`config.mk`:
```
export PLATFORM = ihp-sg13g2
export DESIGN_NAME = descrambler_frame_ctrl
export DESIGN_NICKNAME = d
export VERILOG_FILES = /design/src/rtl/rx_scrambler_pkg.sv /design/src/rtl/descrambler_lfsr.sv /design/src/rtl/descrambler_frame_ctrl.sv
export SDC_FILE = /design/constraint.sdc
export NUM_CORES = 1
export LEC_CHECK = 0
export BUFFER_PORTS_ARGS = -buffer_cell sg13g2_buf_4
export CORE_MARGIN = 20
export CORE_UTILIZATION = 45
export CTS_CLUSTER_DIAMETER = 80
export CTS_CLUSTER_SIZE = 7
export DETAILED_ROUTE_END_ITERATION = 10
export GPL_ROUTABILITY_DRIVEN = 1
export HOLD_SLACK_MARGIN = 0.08
export PLACE_DENSITY_LB_ADDON = 0.05
export SLEW_MARGIN = 20
export SYNTH_ARGS = -nofsm -noshare
export SYNTH_HDL_FRONTEND = slang
export SYNTH_SLANG_ARGS = --single-unit
```
`constraint.sdc`:
```
create_clock -name clk_i -period 1.9 [get_ports clk_i]
set_input_delay 0.57 -clock clk_i [delete_from_list [all_inputs] [get_ports clk_i]]
set_output_delay 0.57 -clock clk_i [all_outputs]
set_load 0.01 [all_outputs]
```
`src/rtl/rx_scrambler_pkg.sv`:
```
// rtl/rx_scrambler_pkg.sv - shared states and constants for the 802.11a receive descrambler
package rx_scrambler_pkg;

  typedef enum logic [2:0] {
    ST_IDLE,
    ST_SEED,
    ST_SERVICE,
    ST_PSDU,
    ST_TAIL,
    ST_PAD
  } state_e;

  localparam int SEED_LEN    = 7;
  localparam int SERVICE_LEN = 16;
  localparam int TAIL_LEN    = 6;
  localparam int LFSR_TAP_HI = 6;
  localparam int LFSR_TAP_LO = 3;
  localparam int NDBPS_MIN   = 24;

endpackage

```
`src/rtl/descrambler_lfsr.sv`:
```
// rtl/descrambler_lfsr.sv - x^7+x^4+1 seed capture and keystream register
module descrambler_lfsr
  import rx_scrambler_pkg::*;
(
  input  logic clk_i,
  input  logic rst_i,
  input  logic load_i,
  input  logic step_i,
  input  logic bit_i,
  output logic key_o
);

  logic [SEED_LEN-1:0] s_q, s_d;

  assign key_o = s_q[LFSR_TAP_HI] ^ s_q[LFSR_TAP_LO];

  // Seed bits are received scrambled-zero, i.e. raw keystream, so they shift in directly.
  always_comb begin
    s_d = s_q;
    if (load_i) begin
      s_d = {s_q[SEED_LEN-2:0], bit_i};
    end else if (step_i) begin
      s_d = {s_q[SEED_LEN-2:0], key_o};
    end
  end

  always_ff @(posedge clk_i or posedge rst_i) begin
    if (rst_i) begin
      s_q <= '0;
    end else begin
      s_q <= s_d;
    end
  end

endmodule

```
`src/rtl/descrambler_frame_ctrl.sv`:
```
// rtl/descrambler_frame_ctrl.sv - DATA-field sequencer: seed recovery, SERVICE check, PSDU forward, tail/pad drop
module descrambler_frame_ctrl
  import rx_scrambler_pkg::*;
#(
  parameter int LEN_W   = 12,
  parameter int NDBPS_W = 8
) (
  input  logic               clk_i,
  input  logic               rst_i,
  input  logic               start_i,
  input  logic [LEN_W-1:0]   length_i,
  input  logic [NDBPS_W-1:0] ndbps_i,
  input  logic               in_valid_i,
  input  logic               in_bit_i,
  output logic               out_valid_o,
  output logic               out_bit_o,
  output logic               out_last_o,
  output logic               busy_o,
  output logic               done_o,
  output logic               service_err_o,
  output logic               rate_err_o
);

  localparam int CNT_W = LEN_W + 3;

  state_e             state_q, state_d;
  logic [CNT_W-1:0]   cnt_q, cnt_d;
  logic [NDBPS_W-1:0] sym_q, sym_d;
  logic [NDBPS_W-1:0] ndbps_q, ndbps_d;
  logic [LEN_W-1:0]   len_q, len_d;
  logic               out_valid_q, out_valid_d;
  logic               out_bit_q, out_bit_d;
  logic               out_last_q, out_last_d;
  logic               done_q, done_d;
  logic               serr_q, serr_d;
  logic               rerr_q, rerr_d;
  logic               lfsr_load, lfsr_step, key, descr, sym_wrap;
  logic [CNT_W-1:0]   psdu_bits;

  descrambler_lfsr u_lfsr (
    .clk_i  (clk_i),
    .rst_i  (rst_i),
    .load_i (lfsr_load),
    .step_i (lfsr_step),
    .bit_i  (in_bit_i),
    .key_o  (key)
  );

  assign descr     = in_bit_i ^ key;
  assign sym_wrap  = (sym_q == ndbps_q - 1'b1);
  assign psdu_bits = {len_q, 3'b000};

  always_comb begin
    state_d     = state_q;
    cnt_d       = cnt_q;
    sym_d       = sym_q;
    ndbps_d     = ndbps_q;
    len_d       = len_q;
    out_valid_d = 1'b0;
    out_bit_d   = 1'b0;
    out_last_d  = 1'b0;
    done_d      = 1'b0;
    serr_d      = serr_q;
    rerr_d      = rerr_q;
    lfsr_load   = 1'b0;
    lfsr_step   = 1'b0;
    // Start wins over any frame in flight; a bit arriving with it is the first seed bit.
    if (start_i) begin
      serr_d  = 1'b0;
      cnt_d   = '0;
      sym_d   = '0;
      if (ndbps_i < NDBPS_W'(NDBPS_MIN)) begin
        rerr_d  = 1'b1;
        state_d = ST_IDLE;
      end else begin
        rerr_d  = 1'b0;
        len_d   = length_i;
        ndbps_d = ndbps_i;
        state_d = ST_SEED;
        if (in_valid_i) begin
          lfsr_load = 1'b1;
          cnt_d     = CNT_W'(1);
          sym_d     = NDBPS_W'(1);
        end
      end
    end else if (in_valid_i && state_q != ST_IDLE) begin
      sym_d     = sym_wrap ? '0 : sym_q + 1'b1;
      cnt_d     = cnt_q + 1'b1;
      lfsr_step = 1'b1;
      case (state_q)
        ST_SEED: begin
          lfsr_step = 1'b0;
          lfsr_load = 1'b1;
          if (cnt_q == CNT_W'(SEED_LEN - 1)) begin
            cnt_d   = '0;
            state_d = ST_SERVICE;
          end
        end
        ST_SERVICE: begin
          if (descr) serr_d = 1'b1;
          if (cnt_q == CNT_W'(SERVICE_LEN - SEED_LEN - 1)) begin
            cnt_d   = '0;
            state_d = (len_q == '0) ? ST_TAIL : ST_PSDU;
          end
        end
        ST_PSDU: begin
          out_valid_d = 1'b1;
          out_bit_d   = descr;
          if (cnt_q == psdu_bits - 1'b1) begin
            out_last_d = 1'b1;
            cnt_d      = '0;
            state_d    = ST_TAIL;
          end
        end
        ST_TAIL: begin
          if (cnt_q == CNT_W'(TAIL_LEN - 1)) begin
            cnt_d = '0;
            if (sym_wrap) begin
              state_d = ST_IDLE;
              done_d  = 1'b1;
            end else begin
              state_d = ST_PAD;
            end
          end
        end
        ST_PAD: begin
          if (sym_wrap) begin
            cnt_d   = '0;
            state_d = ST_IDLE;
            done_d  = 1'b1;
          end
        end
        default: ;
      endcase
    end
  end

  always_ff @(posedge clk_i or posedge rst_i) begin
    if (rst_i) begin
      state_q     <= ST_IDLE;
      cnt_q       <= '0;
      sym_q       <= '0;
      ndbps_q     <= '0;
      len_q       <= '0;
      out_valid_q <= 1'b0;
      out_bit_q   <= 1'b0;
      out_last_q  <= 1'b0;
      done_q      <= 1'b0;
      serr_q      <= 1'b0;
      rerr_q      <= 1'b0;
    end else begin
      state_q     <= state_d;
      cnt_q       <= cnt_d;
      sym_q       <= sym_d;
      ndbps_q     <= ndbps_d;
      len_q       <= len_d;
      out_valid_q <= out_valid_d;
      out_bit_q   <= out_bit_d;
      out_last_q  <= out_last_d;
      done_q      <= done_d;
      serr_q      <= serr_d;
      rerr_q      <= rerr_d;
    end
  end

  assign out_valid_o   = out_valid_q;
  assign out_bit_o     = out_bit_q;
  assign out_last_o    = out_last_q;
  assign busy_o        = (state_q != ST_IDLE);
  assign done_o        = done_q;
  assign service_err_o = serr_q;
  assign rate_err_o    = rerr_q;

endmodule

```
# Word level (Yosys, flattened, before mapping)
# Cells that the tools add are included.
[totals] out_inout_bits=7 wordCells=102 ff_bits=59 in_bits=25
[op_classes] order_cmp=1 muxes=56 eq_ne=15 n_reduce_logical=11 add_sub_neg=4 n_bitwise=3
[ops] op="15-bit two-way mux" count=7
[ops] op="15-bit case mux with 5 select lines" count=1
[ops] op="1-bit two-way mux" count=32
[ops] op="15-bit by 3-bit equality test with 1-bit output (second input constant)" count=2
[ops] op="3-bit two-way mux" count=9
[ops] op="8-bit two-way mux" count=3
[ops] op="15-bit by 1-bit adder with 15-bit output (second input constant)" count=1
[ops] op="15-bit equality test" count=1
[ops] op="15-bit by 4-bit equality test with 1-bit output (second input constant)" count=1
[ops] op="3-bit != test (second input constant)" count=5
[ops] op="3-bit case mux with 5 select lines" count=1
[ops] op="15-bit by 1-bit subtractor with 15-bit output (second input constant)" count=1
[ops] op="7-bit two-way mux" count=2
[ops] op="12-bit logical NOT" count=1
[ops] op="8-bit by 1-bit adder with 8-bit output (second input constant)" count=1
[ops] op="8-bit equality test" count=1
[ops] op="8-bit by 5-bit less-than comparator with 1-bit output (second input constant)" count=1
[ops] op="2-bit nonzero test" count=4
[ops] op="8-bit by 1-bit subtractor with 8-bit output (second input constant)" count=1
[ops] op="7-bit AND reduction" count=1
[ops] op="3-bit by 2-bit equality test with 1-bit output (second input constant)" count=2
[ops] op="3-bit equality test (second input constant)" count=2
[ops] op="6-bit nonzero test" count=1
[ops] op="3-bit by 1-bit equality test with 1-bit output (second input constant)" count=1
[ops] op="other kinds (7)" count=8

# Longest topological paths before layout
[logic_depth] depth_word=7 mapped_depth=11 depth_no_buf=8

# Cells and area by module
# A second synthesis with hierarchy kept.
[unflattened] cells_unflattened=368 hier_area_um2=6165.2
[modules_own_cells] mod="descrambler_frame_ctrl" seq_area_each_um2=2547.4 cells_each=350 area_per_inst_um2=5644.4 instances=1
[modules_own_cells] mod="descrambler_lfsr" seq_area_each_um2=342.9 cells_each=18 area_per_inst_um2=520.7 instances=1

# Worst setup path before layout
# No wires, ideal clock.
[synth_timing] path_type="input port to flip-flop" startpoint="input in_valid_i" endpoint="register cnt_q[14]" required_ps=1779 setup_ps=121 path_buffers=1 setup_slack_ps=-7 cell_stages=8 t_arrival_ps=1786 path_cell_list="buf_1 > a21oi_2 > nor4_2 > nand4_1 > nor3_1 > nand3_1 > xor2_1 > nor2_1"
[synth_between] elab_chain_len=2
[synth_lines] item="start, declared" line="descrambler_frame_ctrl.sv:13" rtl="input logic in_valid_i,"
[synth_lines] item="1-bit logical AND" line="descrambler_frame_ctrl.sv:86" rtl="end else if (in_valid_i && state_q != ST_IDLE) begin"
[synth_lines] item="2-bit nonzero test (no source line)"
[synth_lines] item="end signal, assigned" line="descrambler_frame_ctrl.sv:153" rtl="cnt_q <= cnt_d;"
[synth_lines] item="end, declared" line="descrambler_frame_ctrl.sv:27" rtl="logic [CNT_W-1:0] cnt_q, cnt_d;"
# Every way passes these cells.
# A chain may end at the register's enable or synchronous reset.

# Final worst setup path
[layout_timing] startpoint="register len_q[1]" endpoint="register state_q[0]"
[layout_between] elab_chain_len=6 elab_cells_between_ends=10
[layout_lines] item="start, declared" line="descrambler_frame_ctrl.sv:30" rtl="logic [LEN_W-1:0] len_q, len_d;"
[layout_lines] item="start signal, assigned" line="descrambler_frame_ctrl.sv:156" rtl="len_q <= len_d;"
[layout_lines] item="branches (longest 6 deep; another with 15-bit by 1-bit subtractor with 15-bit output)"
[layout_lines] item="end signal, assigned" line="descrambler_frame_ctrl.sv:152" rtl="state_q <= state_d;"
[layout_lines] item="end, declared" line="descrambler_frame_ctrl.sv:26" rtl="state_e state_q, state_d;"
# Parallel ways; which one is timed is not known. The select of a mux whose other input is x is not followed.

==> flow_metrics.tcl <==
set metrics [dict create \
    status "finished with violations" \
    violations "fanout limit" \
    reg2reg_to "state_q[0]" \
    path_common_cell "buf_2" \
    cp.required_ns 2.10 \
    slew_headroom 0.8956 \
    tightest_slew_ns 0.2618 \
    synthTopCellsByCount "dfrbpq_1, nor2_1, mux2_1" \
    avgViaCountPerCell 6.250 \
    synth_area_mm2 0.006445 \
    cap_viol_max_count 0 \
    wire_per_inst_um 24.78 \
    yosysUniqueCellTypes 32 \
    dieArea_mm2 0.02550 \
    ys_top_cells_by_area "dfrbpq_1, mux2_1, xnor2_1" \
    rsz0062_at_grt "false" \
    die_y_um 159.7 \
    power_mw 3.359 \
    hold_class "register to register" \
    r2r_cells 10 \
    period_share 0.9310 \
    htree_levels 4 \
    endpoint_kind "register" \
    clkLatencyLatePin_ns 0.33 \
    start_util 0.4774 \
    crit_fanout 6 \
    drive_gt1_frac 0.1358 \
    drt_iter0_markers 151 \
    n_antenna_cell 0 \
    holdCritStartpoint "u_lfsr.s_q[0]" \
    yosysMostFrequentCell "dfrbpq_1" \
    finalClockSkew_ns 0.004398 \
    root_buffer "buf_4" \
    detail-route-antenna-nets 0 \
    ios 32 \
    drt_pass1_iterations 4 \
    numCtsBuffers 17 \
    ctsHoldBuffers 0 \
    drt-total-wl_mm 11.50 \
    final_max_slew_viol_count 0 \
    port_buffers 31 \
    hpwl_mm 8.826 \
    syn_area_per_cell_um2 16.19 \
    cts_tree "built" \
    slowest_delay_ns 0.27 \
    yosysTopAreaCellShare 0.4485 \
    fin_setup_tns_ns 0 \
    clock-sinks 59 \
    worst_setup_path_start_kind "register" \
    syn_inst 398 \
    setup_viol 0 \
    gr-total-overflow 0 \
    ff2ff_setup_slack_ns 0.13 \
    ys.flop_type "dfrbpq_1" \
    nWellTaps 0 \
    slowest_stage "or4_1" \
    area.growth.synth_to_final_pct 13.99 \
    yosysSeqAreaShare 0.4485 \
    drc_errors 0 \
    core_area_mm2 0.01350 \
    grt_pass1_wl_mm 18.70 \
    fin_util 0.5442 \
    grt.total_usage 0.06349 \
    hold_viol 0 \
    syn-num-nets 423 \
    cp_data_arrival_time_ns 1.97 \
    peakVddDrop_uv 4603 \
    drv_fanout 1 \
    fmax_mhz 565.3 \
    die_w_um 159.7 \
    ys_seq_elements 59 \
    synth_warnings 1 \
    grt_pass1_vias 3041 \
    cts.path.max_buffers 2 \
    min_delay_path_depth 2 \
    hold_end "u_lfsr.s_q[0]" \
    worst-setup-path-type "register to register" \
    vias 2900 \
    crit_chain "or4_1 > nor4_1 > buf_2 > mux2_1 > a21oi_1 > nand4_1 > a221oi_1 > buf_2 > and2_1 > o21ai_1" \
    regToRegStartpoint "len_q[1]" \
    leakagePower_nw 424.7 \
    synth_area_leader_cell "dfrbpq_1" \
    path_clk_slew_ns 0.03 \
    grt_max_degree 17 \
    gp_congestion 0.5016 \
    grt_antenna_before_repair 0 \
    fp-row-count 30 \
    nNetsFinal 486 \
    power_density_mw_per_mm2 457.2 \
    min_period_ns 1.769 \
]
-- stage by stage --
stage / hold slack [ns] / cell area [µm²] / std cells / worst slack, ns
after floorplan: 0.2621 / 6445 / 398 / 0.003800
after global placement: 0.2797 / 6893 / 440 / 0.08750
after detailed placement: 0.2782 / 6893 / 440 / 0.02818
after CTS: 0.2959 / 7312 / 462 / 0.01862
after global routing: 0.3134 / 7347 / 464 / 0.008871
final: 0.2976 / 7347 / 464 / 0.1311
-- per-layer routing --
layer / part of all wire / wire, µm / global-route usage
Metal2: 0.49 / 5680 / 0.1454
Metal3: 0.49 / 5578 / 0.1118
Metal4: 0.021 / 241 / 0
Metal5: 0 / 0 / 0
-- state kept, by name, indices dropped and copies added, names as in the netlist --
| register | cells |
|---|---|
| cnt_q | 15 |
| len_q | 12 |
| ndbps_q | 8 |
| sym_q | 8 |
| u_lfsr.s_q | 7 |
| state_q | 3 |
| done_o | 1 |
| out_bit_o | 1 |
| out_last_o | 1 |
| out_valid_o | 1 |
| rate_err_o | 1 |
| service_err_o | 1 |
-- layout make-up --
class,count,area [µm²]
clock buffer,17,391.9
multi-input combinational,289,3155
timing repair buffer,71,756.6
sequential,59,2890
clock inverter,5,27.22
fill,749,6153
inverter,23,125.2
-- layout by cell type (no fill, tap or decap), types with 4 or more instances in the layout --
cell type / netlist / layout
and2_1: 8 / 8
mux2_1: 26 / 26
a22oi_1: 4 / 4
nor3_1: 18 / 18
or2_1: 7 / 7
nor4_1: 8 / 7
nor2b_1: 10 / 10
or4_1: 4 / 4
inv_1: 23 / 28
buf_4: 2 / 32
nand4_1: 13 / 13
buf_1: 16 / 31
o21ai_1: 22 / 22
or3_1: 8 / 8
nor2_1: 33 / 33
a221oi_1: 4 / 4
dfrbpq_1: 59 / 59
nand2_1: 25 / 25
a21oi_1: 24 / 24
buf_8: 4 / 16
nand3_1: 13 / 13
xor2_1: 12 / 12
nor4_2: 3 / 4
nand2b_1: 12 / 12
xnor2_1: 20 / 20
a21o_1: 8 / 8
buf_2: 5 / 9
-- report_power, final --
| part | switching, mW | total (mW) | internal (mW) |
|---|---|---|---|
| clock network | 0.375 | 1.02 | 0.640 |
| logic | 0.203 | 0.414 | 0.211 |
| registers | 0.0794 | 1.93 | 1.85 |
| total | 0.657 | 3.36 | 2.70 |
-- repair_timing --
item                                    4_1_cts  5_1_grt
resized for setup                             0        4
setup buffers                                 0        2
endpoints found under the setup margin        0       13
-- worst max-delay path, delay by kind of cell (launching register included) --
family                 cells  cell delay (ns)
muxes                      1             0.18
and+or+nand+nor            4             0.66
DFF                        1             0.23
AOI/OAI and AO/OA          3             0.31
buffers and inverters      2             0.26
-- kinds of logic after synthesis --
kind of cell | after synthesis | synth area share
and+or+nand+nor | 168 | 0.2441
AOI/OAI and AO/OA | 63 | 0.09851
DFF | 59 | 0.4485
buffers and inverters | 50 | 0.06363
xor gates and xnor gates | 32 | 0.07207
muxes | 26 | 0.07320
-- how the worst max path moves through the flow --
stage	start	endpoint	slack, ns	cells past startpoint
5_1_grt	len_q[1]	state_q[0]	0.009	10
3_3_place_gp	len_q[0]	state_q[0]	0.09	9
4_1_cts	len_q[0]	state_q[0]	0.02	9
3_5_place_dp	len_q[0]	state_q[0]	0.03	9
6_report	len_q[1]	state_q[0]	0.13	10
2_1_floorplan	in_valid_i	cnt_q[14]	0.004	8
No activity file was read; power rests on OpenSTA's default activity.
